File: src/rtl/minibyte_bus_arb_pkg.sv
// rtl/minibyte_bus_arb_pkg.sv - shared state encodings and counter width for the bus arbiter
package minibyte_bus_arb_pkg;

  localparam int ARB_STATE_W = 2;
  localparam int CNT_W       = 4;

  typedef enum logic [ARB_STATE_W-1:0] {
    ARB_CPU    = 2'd0,
    ARB_DRAIN  = 2'd1,
    ARB_HOST   = 2'd2,
    ARB_RETURN = 2'd3
  } arb_state_t;

  function automatic logic cnt_param_ok(input int v);
    return (v >= 1) && (v <= 15);
  endfunction

endpackage

File: src/rtl/minibyte_bus_arb_if.sv
// rtl/minibyte_bus_arb_if.sv - CPU, host and external bus signals of the arbiter
interface minibyte_bus_arb_if;
  import minibyte_bus_arb_pkg::*;

  logic [7:0]             cpu_addr_in;
  logic [7:0]             cpu_data_in;
  logic                   cpu_we_in;
  logic                   cpu_drive_in;
  logic                   cpu_ena_out;
  logic                   host_req_in;
  logic [7:0]             host_addr_in;
  logic [7:0]             host_wdata_in;
  logic                   host_we_in;
  logic                   host_gnt_out;
  logic                   host_rvalid_out;
  logic [7:0]             host_rdata_out;
  logic [7:0]             mem_data_in;
  logic [7:0]             mem_addr_out;
  logic [7:0]             mem_data_out;
  logic                   mem_we_out;
  logic                   mem_drive_out;
  logic [ARB_STATE_W-1:0] arb_state_out;

  modport slave (
    input  cpu_addr_in, cpu_data_in, cpu_we_in, cpu_drive_in,
    input  host_req_in, host_addr_in, host_wdata_in, host_we_in,
    input  mem_data_in,
    output cpu_ena_out, host_gnt_out, host_rvalid_out, host_rdata_out,
    output mem_addr_out, mem_data_out, mem_we_out, mem_drive_out,
    output arb_state_out
  );

  modport master (
    output cpu_addr_in, cpu_data_in, cpu_we_in, cpu_drive_in,
    output host_req_in, host_addr_in, host_wdata_in, host_we_in,
    output mem_data_in,
    input  cpu_ena_out, host_gnt_out, host_rvalid_out, host_rdata_out,
    input  mem_addr_out, mem_data_out, mem_we_out, mem_drive_out,
    input  arb_state_out
  );

endinterface

File: src/rtl/minibyte_bus_arb_fsm.sv
// rtl/minibyte_bus_arb_fsm.sv - ownership FSM with burst limit and CPU slot guarantee
module minibyte_bus_arb_fsm
  import minibyte_bus_arb_pkg::*;
#(
  parameter int HOST_MAX_BURST = 4,
  parameter int CPU_MIN_SLOTS  = 2
) (
  input  logic       clk,
  input  logic       rst,
  input  logic       host_req,
  output arb_state_t state,
  output logic       cpu_ena,
  output logic       host_gnt
);

  localparam logic [CNT_W-1:0] MAX_BURST = CNT_W'(HOST_MAX_BURST);
  localparam logic [CNT_W-1:0] MIN_SLOTS = CNT_W'(CPU_MIN_SLOTS);

  arb_state_t       state_q, state_d;
  logic [CNT_W-1:0] burst_cnt;
  logic [CNT_W-1:0] slot_cnt;

  always_ff @(posedge clk) begin
    if (rst) state_q <= ARB_CPU;
    else     state_q <= state_d;
  end

  always_comb begin
    state_d = state_q;
    case (state_q)
      ARB_CPU:    if (host_req && (slot_cnt == '0)) state_d = ARB_DRAIN;
      ARB_DRAIN:  state_d = ARB_HOST;
      ARB_HOST:   if (!host_req || (burst_cnt == MAX_BURST - 4'd1)) state_d = ARB_RETURN;
      ARB_RETURN: state_d = ARB_CPU;
      default:    state_d = ARB_CPU;
    endcase
  end

  // cpu_ena tracks the next state so the CPU is stalled exactly while it is not the owner
  always_ff @(posedge clk) begin
    if (rst) begin
      burst_cnt <= '0;
      slot_cnt  <= MIN_SLOTS;
      cpu_ena   <= 1'b1;
    end else begin
      case (state_q)
        ARB_CPU:    if (slot_cnt != '0) slot_cnt <= slot_cnt - 4'd1;
        ARB_DRAIN:  burst_cnt <= '0;
        ARB_HOST:   if (host_req) burst_cnt <= burst_cnt + 4'd1;
        ARB_RETURN: slot_cnt <= MIN_SLOTS;
        default:    ;
      endcase
      cpu_ena <= (state_d == ARB_CPU);
    end
  end

  always_comb begin
    host_gnt = 1'b0;
    if (!rst && (state_q == ARB_HOST) && host_req) host_gnt = 1'b1;
  end

  assign state = state_q;

endmodule

File: src/rtl/minibyte_bus_arb.sv
// rtl/minibyte_bus_arb.sv - shares the external 8-bit bus between the CPU and a host requester
module minibyte_bus_arb
  import minibyte_bus_arb_pkg::*;
#(
  parameter int HOST_MAX_BURST = 4,
  parameter int CPU_MIN_SLOTS  = 2
) (
  input  logic                clk_in,
  input  logic                rst_in,
  minibyte_bus_arb_if.slave   bus
);

  if (!cnt_param_ok(HOST_MAX_BURST) || !cnt_param_ok(CPU_MIN_SLOTS)) begin : g_param_check
    $error("minibyte_bus_arb: HOST_MAX_BURST and CPU_MIN_SLOTS must be in 1..15");
  end

  arb_state_t state;
  logic       cpu_ena;
  logic       host_gnt;

  minibyte_bus_arb_fsm #(
    .HOST_MAX_BURST (HOST_MAX_BURST),
    .CPU_MIN_SLOTS  (CPU_MIN_SLOTS)
  ) u_fsm (
    .clk      (clk_in),
    .rst      (rst_in),
    .host_req (bus.host_req_in),
    .state    (state),
    .cpu_ena  (cpu_ena),
    .host_gnt (host_gnt)
  );

  assign bus.cpu_ena_out   = cpu_ena;
  assign bus.host_gnt_out  = host_gnt;
  assign bus.arb_state_out = state;

  // Turnaround states and idle HOST cycles park the bus at all-zero
  always_comb begin
    bus.mem_addr_out  = '0;
    bus.mem_data_out  = '0;
    bus.mem_we_out    = 1'b0;
    bus.mem_drive_out = 1'b0;
    if (state == ARB_CPU) begin
      bus.mem_addr_out  = bus.cpu_addr_in;
      bus.mem_data_out  = bus.cpu_data_in;
      bus.mem_we_out    = bus.cpu_we_in;
      bus.mem_drive_out = bus.cpu_drive_in;
    end else if ((state == ARB_HOST) && bus.host_req_in) begin
      bus.mem_addr_out  = bus.host_addr_in;
      bus.mem_data_out  = bus.host_wdata_in;
      bus.mem_we_out    = bus.host_we_in;
      bus.mem_drive_out = bus.host_we_in;
    end
    if (rst_in) bus.mem_we_out = 1'b0;
  end

  always_ff @(posedge clk_in) begin
    if (rst_in) begin
      bus.host_rvalid_out <= 1'b0;
      bus.host_rdata_out  <= '0;
    end else begin
      bus.host_rvalid_out <= host_gnt && !bus.host_we_in;
      if (host_gnt && !bus.host_we_in) bus.host_rdata_out <= bus.mem_data_in;
    end
  end

endmodule

File: src/flat_wrapper.sv
// flat-port wrapper written by rule: the top's interface ports become plain ports
module minibyte_bus_arb_flat import minibyte_bus_arb_pkg::*;
#(
  parameter int HOST_MAX_BURST = 4,
  parameter int CPU_MIN_SLOTS  = 2
)
  (clk_in, rst_in, bus_cpu_addr_in, bus_cpu_data_in, bus_cpu_we_in, bus_cpu_drive_in, bus_host_req_in, bus_host_addr_in, bus_host_wdata_in, bus_host_we_in, bus_mem_data_in, bus_cpu_ena_out, bus_host_gnt_out, bus_host_rvalid_out, bus_host_rdata_out, bus_mem_addr_out, bus_mem_data_out, bus_mem_we_out, bus_mem_drive_out, bus_arb_state_out);
  minibyte_bus_arb_if bus_i ();
  input  logic clk_in;
  input  logic rst_in;
  input wire logic [$bits(bus_i.cpu_addr_in)-1:0] bus_cpu_addr_in;
  input wire logic [$bits(bus_i.cpu_data_in)-1:0] bus_cpu_data_in;
  input wire logic [$bits(bus_i.cpu_we_in)-1:0] bus_cpu_we_in;
  input wire logic [$bits(bus_i.cpu_drive_in)-1:0] bus_cpu_drive_in;
  input wire logic [$bits(bus_i.host_req_in)-1:0] bus_host_req_in;
  input wire logic [$bits(bus_i.host_addr_in)-1:0] bus_host_addr_in;
  input wire logic [$bits(bus_i.host_wdata_in)-1:0] bus_host_wdata_in;
  input wire logic [$bits(bus_i.host_we_in)-1:0] bus_host_we_in;
  input wire logic [$bits(bus_i.mem_data_in)-1:0] bus_mem_data_in;
  output wire logic [$bits(bus_i.cpu_ena_out)-1:0] bus_cpu_ena_out;
  output wire logic [$bits(bus_i.host_gnt_out)-1:0] bus_host_gnt_out;
  output wire logic [$bits(bus_i.host_rvalid_out)-1:0] bus_host_rvalid_out;
  output wire logic [$bits(bus_i.host_rdata_out)-1:0] bus_host_rdata_out;
  output wire logic [$bits(bus_i.mem_addr_out)-1:0] bus_mem_addr_out;
  output wire logic [$bits(bus_i.mem_data_out)-1:0] bus_mem_data_out;
  output wire logic [$bits(bus_i.mem_we_out)-1:0] bus_mem_we_out;
  output wire logic [$bits(bus_i.mem_drive_out)-1:0] bus_mem_drive_out;
  output wire logic [$bits(bus_i.arb_state_out)-1:0] bus_arb_state_out;
  assign bus_i.cpu_addr_in = bus_cpu_addr_in;
  assign bus_i.cpu_data_in = bus_cpu_data_in;
  assign bus_i.cpu_we_in = bus_cpu_we_in;
  assign bus_i.cpu_drive_in = bus_cpu_drive_in;
  assign bus_i.host_req_in = bus_host_req_in;
  assign bus_i.host_addr_in = bus_host_addr_in;
  assign bus_i.host_wdata_in = bus_host_wdata_in;
  assign bus_i.host_we_in = bus_host_we_in;
  assign bus_i.mem_data_in = bus_mem_data_in;
  assign bus_cpu_ena_out = bus_i.cpu_ena_out;
  assign bus_host_gnt_out = bus_i.host_gnt_out;
  assign bus_host_rvalid_out = bus_i.host_rvalid_out;
  assign bus_host_rdata_out = bus_i.host_rdata_out;
  assign bus_mem_addr_out = bus_i.mem_addr_out;
  assign bus_mem_data_out = bus_i.mem_data_out;
  assign bus_mem_we_out = bus_i.mem_we_out;
  assign bus_mem_drive_out = bus_i.mem_drive_out;
  assign bus_arb_state_out = bus_i.arb_state_out;
  minibyte_bus_arb #(.HOST_MAX_BURST(HOST_MAX_BURST), .CPU_MIN_SLOTS(CPU_MIN_SLOTS)) u_core (.clk_in(clk_in), .rst_in(rst_in), .bus(bus_i));
endmodule
File: config.mk
export PLATFORM = ihp-sg13g2
export DESIGN_NAME = minibyte_bus_arb_flat
export DESIGN_NICKNAME = d
export VERILOG_FILES = /design/src/rtl/minibyte_bus_arb_pkg.sv /design/src/rtl/minibyte_bus_arb_if.sv /design/src/rtl/minibyte_bus_arb_fsm.sv /design/src/rtl/minibyte_bus_arb.sv /design/src/flat_wrapper.sv
export SDC_FILE = /design/constraint.sdc
export NUM_CORES = 1
export LEC_CHECK = 0
export BUFFER_PORTS_ARGS = -buffer_cell sg13g2_buf_1
export CAP_MARGIN = 0
export CORE_MARGIN = 35
export CORE_UTILIZATION = 47
export CTS_BUF_LIST = sg13g2_buf_16
export CTS_CLUSTER_SIZE = 8
export DETAILED_ROUTE_END_ITERATION = 8
export GPL_TIMING_DRIVEN = 0
export PLACE_DENSITY = 0.89
export SYNTH_ARGS = -nofsm -noshare
export SYNTH_HDL_FRONTEND = slang
export SYNTH_SLANG_ARGS = --single-unit
File: constraint.sdc
create_clock -name clk_in -period 1.16 [get_ports clk_in]
set_clock_uncertainty 0.05 [all_clocks]
set_input_delay 0.232 -clock clk_in [delete_from_list [all_inputs] [get_ports clk_in]]
set_output_delay 0.232 -clock clk_in [all_outputs]
set_load 0.1 [all_outputs]
# Yosys cells after proc, flatten, opt, wreduce, memory -nomap -nowiden
# Cells that the tools add are included.
classes:
  reduce_logical: 17
  add_sub_neg: 2
  n_mux: 16
  eq_ne: 6
ops:
  columns: ["cell", "n"]
  rows:
  - ["two-way mux 8 bit", 4]
  - ["one-hot mux 4 bit (2 select lines)", 2]
  - ["two-way mux 4 bit", 2]
  - ["one-hot mux 2 bit (4 select lines)", 1]
  - ["logical AND 1 bit", 5]
  - ["two-way mux 1 bit", 5]
  - ["adder 4 x 1 -> 4 bit, second input constant", 1]
  - ["equality test 2 bit, second input constant", 2]
  - ["equality test 4 x 2 -> 1 bit, second input constant", 1]
  - ["logical NOT 2 bit", 2]
  - ["logical NOT 4 bit", 1]
  - ["two-way mux 2 bit", 2]
  - ["inequality test 2 bit, second input constant", 2]
  - ["AND reduction 2 bit", 2]
  - ["nonzero test 2 bit", 2]
  - ["nonzero test 4 bit", 1]
  - ["subtractor 4 x 1 -> 4 bit, second input constant", 1]
  - ["logical NOT 1 bit", 3]
  - ["equality test 2 x 1 -> 1 bit, second input constant", 1]
  - ["logical OR 1 bit", 1]
word_totals:
  register_bits: 20
  input_bits: 46
  output_inout_bits: 31
  word_cells: 47

# Logic depth before layout (Yosys ltp)
# Gate-level depths: netlist of run 1.
logic_depth:
  ltp_word: 5
  depth_mapped: 6
  mapped_depth_nobuf: 3

# By module
# From an unflattened synthesis of run 1, not the netlist that was laid out.
hier_totals:
  hier_cells: 150
  area_unflattened_um2: 2245.5
by_module_without_submodules:
  columns: ["mod", "area_per_inst_um2", "cells_per_inst", "n_inst", "seq_area_each_um2"]
  rows:
  - ["minibyte_bus_arb", 1126.1, 81, 1, 440.9]
  - ["minibyte_bus_arb_fsm", 1119.4, 69, 1, 538.9]

# Worst setup path after synthesis of run 1
# Ideal clock, no wire load.
synth_timing:
  path_kind: "flip-flop to output port"
  from: "reg u_core.u_fsm.state_q[1] (netlist: u_core.u_fsm.state[1])"
  to: "out bus_mem_addr_out[0]"
  path_buffers: 3
  path_stages_with_launch: 6
  arrival_time_ns: 1.740
  path_slack_ns: -0.862
  required_time_ns: 0.878
  path_cell_list: "dfrbpq_1 -> buf_8 -> nand3b_1 -> buf_4 -> buf_1 -> o21ai_1"
synth_between:
  elab_chain_len: 4
synth_lines:
  columns: ["item", "line", "source"]
  rows:
  - ["start: declaration", "minibyte_bus_arb_fsm.sv:19", "arb_state_t state_q, state_d;"]
  - ["start signal: assignment", "minibyte_bus_arb_fsm.sv:25", "else state_q <= state_d;"]
  - ["equality test 2 bit", "minibyte_bus_arb.sv:48", "end else if ((state == ARB_HOST) && bus.host_req_in) begin"]
  - ["logical AND 1 bit", "minibyte_bus_arb.sv:48", null]
  - ["two-way mux 8 bit", "minibyte_bus_arb.sv:48", null]
  - ["two-way mux 8 bit *", "minibyte_bus_arb.sv:43", "if (state == ARB_CPU) begin"]
  - ["end: declaration", "flat_wrapper.sv:24", "output wire logic [$bits(bus_i.mem_addr_out)-1:0] bus_mem_addr_out;"]
# Mark *: on every way between the ends. The rest lies on a longest branch, timed or not.

# Worst setup path in the final report of run 1
layout_timing:
  from: "reg u_core.u_fsm.state_q[0] (netlist: u_core.u_fsm.state[0])"
  to: "out bus_mem_data_out[0]"
layout_between:
  elab_chain_len: 4
layout_lines:
  columns: ["item", "line", "source"]
  rows:
  - ["equality test 2 bit", "minibyte_bus_arb.sv:48", null]
  - ["logical AND 1 bit", "minibyte_bus_arb.sv:48", null]
  - ["two-way mux 8 bit", "minibyte_bus_arb.sv:48", null]
  - ["two-way mux 8 bit *", "minibyte_bus_arb.sv:43", null]
  - ["end: declaration", "flat_wrapper.sv:25", "output wire logic [$bits(bus_i.mem_data_out)-1:0] bus_mem_data_out;"]
# Marks and branches as above.

==> results.toml, run 1 <==
[routing]
drt_wl_total_mm = 9.68
viasPerCell = 5.86
drt-pass1-iter-count = 4
number_of_vias_in_the_routed_layout = 1665
drc = 0
post_drt_wl_per_cell_um = 34.1
ant_nets = 0
detailedRoute.firstIterationViolations = 128

[timing]
fin_setup_tns_ns = -2.92
setup_repair_after_global_routing_missed_its_margin = "true"
final-max-slew-violation-count = 0
hold_viol_final = 0
worst_slew_margin_rel_pct = 82.4
timing.final.crit_period_ns = 1.41
layout_setup_ws_ns = -0.253
fanout_violations = 0
layout_worst_path_cycle_share_pct = 122
setup-violations-final = 19
fmax_ghz = 0.708
tightestPinTransition_ns = 0.440

[die]
die_width_um = 140
die_height_um = 140
dieArea_um2 = 19600
well_tap_count = 0
rows = 17
initial_core_util_pct = 51.4
number_of_ports_placed_on_the_die_boundary = 77
fp.coreArea_um2 = 4470

[setup_path]
critPathArrivalTime_ns = 1.13
r2r.worst_path.cells = 7
end_kind = "output pin"
category_of_the_worst_setup_path_launch_point = "register"
cp_top_family = "buffers and inverters"
cpMaxStageDelayCell = "dfrbpq_2"
worstPathMaxFanout = 4
worstSetupPathType = "reg -> out"
critPathRequiredTime_ns = 0.88
slowest_delay_ns = 0.19
cp_common_cell = "buf_8"
crit_path_cell_trace = "nand3b_1 > buf_4 > buf_8 > buf_16 > buf_1 > o21ai_1 > buf_8"
worstSetupPathDepth = 7
critical_path_buf_inv_count = 5

[clocking]
insertion_delay_ns = 0.13
cts-root-buf = "buf_16"
tritoncts = "built"
max-clock-path-buffers = 2
clk_transition_reported_paths_ns = 0.02
cts_buffers = 5
cts-htree-levels = 2
clkSinkCount = 20

[pwr]
share_comb_of_total_power_pct = 42.5
seqPwrFrac_pct = 30.9
pwr-share-clk_pct = 26.6
net-switching-power_mw = 1.15
leakage_nw = 79.6
intPower_mw = 2.16
power_density_nw_per_um2 = 837
max-vdd-ir-drop_v = 0.00701
p_sw_share_pct = 34.7

[worst_hold_path]
hold_class = "in -> reg"
worst_hold_path.num_cells = 2

[cells_and_area]
num-fill-cells = 133
stdcell_count = 284
antenna-diode-count = 0
finalInstanceArea_um2 = 3950
design.final.nets = 329
syn2layout_area_growth_pct = 72.0
final_cell_utilization_of_the_core_pct = 88.4
post_route_cells_drive_above_1_share_pct = 18.3

[placed_design]
post-dp-hpwl_mm = 6.20
dp_slack_ns = -0.602
dp.cells = 263
globalplace.congestion = 0.537
port_buffers = 75
cell_area_reported_after_detailed_placement_um2 = 3070

[synthesis]
synth.top_cells.by_area = "dfrbpq_1, o21ai_1, mux2_1"
postSynthRegisterBits = 20
ys_warn_count = 1
synth_top_cell_by_area = "dfrbpq_1"
post_synth_instance_area_um2 = 2300
synth_cells = 160
synth.yosys.seq_area_share_pct = 42.7
synthFlopType = "dfrbpq_1"
synth_common_cells = "inv_1, nand2_1, dfrbpq_1"
syn_area_per_cell_um2 = 14.4
synth.distinct_cells = 28
area_share_of_the_largest_cell_type_after_synthesis_pct = 42.7

[grt]
number_of_antenna_violations_at_the_first_check_in_global_routing = 0
overflow = 0
number_of_global_route_vias_before_repair = 1487
grt_max_degree = 9
global_route_wire_length_before_repair_mm = 12.9
globalRouteTotalUtil_pct = 6.28

[flow_run]
drv_cap = 0

[outcome]
violations = "negative setup slack"
status = "finished with violations"
cells by family (layout without fill, tap and decap cells):
kind of cell / after synthesis / in the layout / synth area share (%)
buffers and inverters: 30 / 135 / 9.64
other: 1 / 20 / 0.316
xor gates and xnor gates: 1 / 1 / 0.632
AOI/OAI and AO/OA: 32 / 32 / 13.2
muxes: 9 / 9 / 7.11
and+or+nand+nor: 67 / 67 / 26.5
DFF: 20 / 20 / 42.7
metrics by stage:
stage | hold slack (ns) | power, mW
after detailed placement | 0.261 | 1.98
final | 0.236 | 3.31
after global placement | 0.259 | 1.95
after global routing | 0.235 | 3.38
after CTS | 0.231 | 3.23
after floorplan | 0.230 | 1.78
worst register-to-register path, stage by stage (launching register included):
cell	delay, ns
dfrbpq_2	0.19
nand3b_1	0.12
buf_4	0.11
buf_1	0.09
nor3_2	0.10
buf_8	0.10
buf_8	0.08
mux2_1	0.16
repair_timing:
action | in CTS | in global routing
gates resized for setup | 84 | 8
setup buffers | 9 | 5
endpoints found under the setup margin | 27 | 31
pin swaps | 9 | 7
hold buffers | 0 | 0
flip-flops by register name, summed over array words and instances (netlist names):
name	count
u_core.u_fsm.state	2
u_core.u_fsm.cpu_ena	1
u_core.u_fsm.burst_cnt	4
u_core.bus.host_rdata_out	8
u_core.u_fsm.slot_cnt	4
u_core.bus.host_rvalid_out	1
routing by layer:
metal	GRT usage, %	routed length, µm	vias up	share of wire [%]
Metal1	-	-	774	-
Metal2	18.7	5510	758	57
Metal3	7.34	3240	133	33
Metal4	0.361	931	0	9.6
Metal5	0	0	-	0
power by group through the flow:
stage | Clock (mW) | Sequential (mW) | Combinational [mW]
after CTS | 0.872 | 1.02 | 1.34
final | 0.881 | 1.02 | 1.41
after global routing | 0.903 | 1.03 | 1.45
after floorplan | 0 | 1.10 | 0.673
after detailed placement | 0 | 1.03 | 0.953
after global placement | 0 | 1.02 | 0.922
cell type report:
type	instances	area (µm²)	share of cell area [%]
multi-input cells	109	1100	27.9
clock buffers	5	227	5.74
tie cells	20	145	3.67
repair buffers	98	1200	30.3
flip-flops and latches	20	983	24.9
plain buffers	8	161	4.09
clock inverters	3	16.3	0.413
inverters	21	120	3.03
path summary, 6_finish.rpt:
kind                                                       startpoint                                        end  slack, ns
worst max-delay path                 u_core.u_fsm.state[0]$_SDFF_PP0_                        bus_mem_data_out[0]      -0.25
worst min-delay path                               bus_mem_data_in[7]  u_core.bus.host_rdata_out[7]$_SDFFE_PP0P_       0.24
worst max register to register       u_core.u_fsm.state[0]$_SDFF_PP0_  u_core.bus.host_rdata_out[0]$_SDFFE_PP0P_       0.05
worst min register to register  u_core.u_fsm.slot_cnt[3]$_SDFFE_PP0P_      u_core.u_fsm.slot_cnt[3]$_SDFFE_PP0P_       0.29
placed cells by master, fill, tap and decap left out, types with 5 or more instances in the layout:
cell / instances
nand2_1: 20
a21oi_1: 7
nand4_1: 5
tiehi: 20
nor2b_1: 10
dfrbpq_1: 18
buf_16: 9
mux2_1: 9
buf_8: 25
o21ai_1: 19
buf_2: 7
inv_1: 23
buf_1: 68
Note: power is estimated with default switching activity, not from simulation.
==> run 2, diff against run 1 <==
Settings changed: SETUP_SLACK_MARGIN set to 0.2.
==> run 2 against run 1 <==
  * The run still ends with negative setup slack unresolved
  * Critical path depth unchanged
  * Flip-flop and latch count unchanged
  * Utilization up 3.1 points
  * Register-to-register slack got worse by 0.20 ns
  * Final area increased by 3.5%
  * Clock power is 0.6% lower
  * Worst hold slack better by 0.0020 ns
  * First-iteration DRC count increased by 10%
  * Clock-buffer cell count did not move
  * Power down 0.25%
  * Via count rose by 5.7%
  * Critical path type unchanged
  * Critical endpoint is now bus_mem_drive_out
  * Largest cell class unchanged
  * Largest power group unchanged
  * Highest routed layer is now Metal5
==> results.toml, run 2 (synthesis gave the netlist of run 1 again) <==
[die]
fp.coreArea_um2 = 4470
rows = 17
initial_core_util_pct = 51.4
well_tap_count = 0
die_height_um = 140
die_width_um = 140
dieArea_um2 = 19600
number_of_ports_placed_on_the_die_boundary = 77

[placed_design]
post-dp-hpwl_mm = 6.46
dp.cells = 263
port_buffers = 75
globalplace.congestion = 0.535

[worst_hold_path]
worst_hold_path.num_cells = 2
start_point_of_the_worst_min_delay_path = "bus_mem_data_in[7]"
hold_class = "in -> reg"
min_delay_worst_endpoint = "u_core.bus.host_rdata_out[7]$_SDFFE_PP0P_"

[cells_and_area]
final_common_cell = "buf_1"
syn2layout_area_growth_pct = 78.1
final_cell_utilization_of_the_core_pct = 91.5
highest_count_cells_in_the_layout_ignoring_fill_and_taps = "buf_1, buf_8, inv_1"
antenna-diode-count = 0
num-fill-cells = 120
largest_register_ffs = 8
top_regs = "u_core.bus.host_rdata_out x8, u_core.u_fsm.burst_cnt x4, u_core.u_fsm.slot_cnt x4"
design.final.nets = 331
largest_register = "u_core.bus.host_rdata_out"
stdcell_count = 286
post_route_cells_drive_above_1_share_pct = 25.2

[timing]
fanout_violations = 0
setup_repair_after_global_routing_missed_its_margin = "true"
worst_slew_margin_rel_pct = 82.9
hold_viol_final = 0
timing.final.crit_period_ns = 1.47
setup-violations-final = 28
tightestPinTransition_ns = 0.428
final-max-slew-violation-count = 0
layout_setup_ws_ns = -0.313
fmax_ghz = 0.679
layout_worst_path_cycle_share_pct = 127

[setup_path]
critical_path_buf_inv_count = 4
cp_top_family = "buffers and inverters"
cpMaxStageDelayCell = "dfrbpq_2"
worstSetupPathType = "reg -> out"
critPathRequiredTime_ns = 0.88
worstPathMaxFanout = 6
critPathArrivalTime_ns = 1.19
crit_path_cell_trace = "buf_8 > buf_1 > buf_8 > and2_1 > nand3_1 > o21ai_1 > buf_8"
cp_common_cell = "buf_8"
r2r.worst_path.cells = 10
category_of_the_worst_setup_path_launch_point = "register"
timing.rr.end = "u_core.bus.host_rdata_out[3]$_SDFFE_PP0P_"
slowest_delay_ns = 0.19
critical_path.reg2reg.startpoint = "u_core.u_fsm.state[1]$_SDFF_PP0_"
end_kind = "output pin"
reg2reg_slack_ns = -0.15

[pwr]
max-vdd-ir-drop_v = 0.00550
post_layout_total_power_mw = 3.30
leakage_nw = 75.4
power_density_nw_per_um2 = 806

[grt]
global_route_wire_length_before_repair_mm = 12.9
grt_max_degree = 9
number_of_global_route_vias_before_repair = 1578
number_of_antenna_violations_at_the_first_check_in_global_routing = 0
overflow = 0
globalRouteTotalUtil_pct = 6.26

[routing]
viasPerCell = 6.15
drt-pass1-iter-count = 4
number_of_vias_in_the_routed_layout = 1760
drc = 0
post_drt_wl_per_cell_um = 37.1
detailedRoute.firstIterationViolations = 141
ant_nets = 0
drt_wl_total_mm = 10.6

[clocking]
cts-htree-levels = 2
insertion_delay_ns = 0.13
cts_buffers = 5
clk_transition_reported_paths_ns = 0.02
tritoncts = "built"
cts-root-buf = "buf_16"
clkSinkCount = 20
max-clock-path-buffers = 2

[flow_run]
drv_cap = 0

[outcome]
status = "finished with violations"
violations = "negative setup slack"
==> run 2: stage by stage <==
stage               cell area (µm²)  setup TNS [ns]  setup WS [ns]  hold WS (ns)
finish                         4090           -5.61         -0.313         0.238
CTS                            3920           -3.84         -0.227         0.229
global placement               3010           -4.30         -0.279         0.261
floorplan                      2460          -10.20         -0.606         0.230
global route                   4090           -7.37         -0.365         0.228
detailed placement             3070           -9.81         -0.612         0.260
==> run 2: worst max-delay path by stage <==
| stage | start | to | slack, ns | depth (start not counted) |
|---|---|---|---|---|
| global route | u_core.u_fsm.state[1]$_SDFF_PP0_ | bus_mem_addr_out[3] | -0.37 | 8 |
| detailed placement | bus_host_req_in | bus_mem_addr_out[6] | -0.61 | 8 |
| finish | u_core.u_fsm.state[1]$_SDFF_PP0_ | bus_mem_drive_out | -0.31 | 7 |
| CTS | u_core.u_fsm.state[1]$_SDFF_PP0_ | bus_mem_addr_out[6] | -0.23 | 8 |
| global placement | u_core.u_fsm.state[0]$_SDFF_PP0_ | bus_mem_we_out | -0.28 | 5 |
| floorplan | u_core.u_fsm.state[1]$_SDFF_PP0_ | bus_mem_addr_out[0] | -0.61 | 5 |
==> run 2: where the power goes <==
group	switching [mW]	total, mW	internal, mW
Combinational	0.878	1.40	0.518
Clock	0.241	0.876	0.635
Sequential	0.0356	1.03	0.991
Total	1.15	3.30	2.14
==> run 2: what timing repair did <==
item | CTS | global route
hold buffers | 0 | 0
pin swaps | 9 | 12
resized for setup | 96 | 19
endpoints found under the setup margin | 44 | 40
setup buffers | 9 | 6
==> run 2: layout make-up <==
cell class	count	area, µm²	area share, %
inverters	21	118	2.88
repair buffers	99	1290	31.5
multi-input cells	109	1150	28.1
tie cells	20	145	3.55
flip-flops and latches	20	983	24.0
clock inverters	3	16.3	0.399
plain buffers	9	163	3.99
clock buffers	5	227	5.54
==> run 2: metal layers <==
metal / routed length [µm] / share of wire, % / track usage, %
Metal2: 5980 / 56 / 17.5
Metal3: 3570 / 34 / 7.55
Metal5: 21 / 0.20 / 0
Metal4: 1040 / 9.8 / 1.24
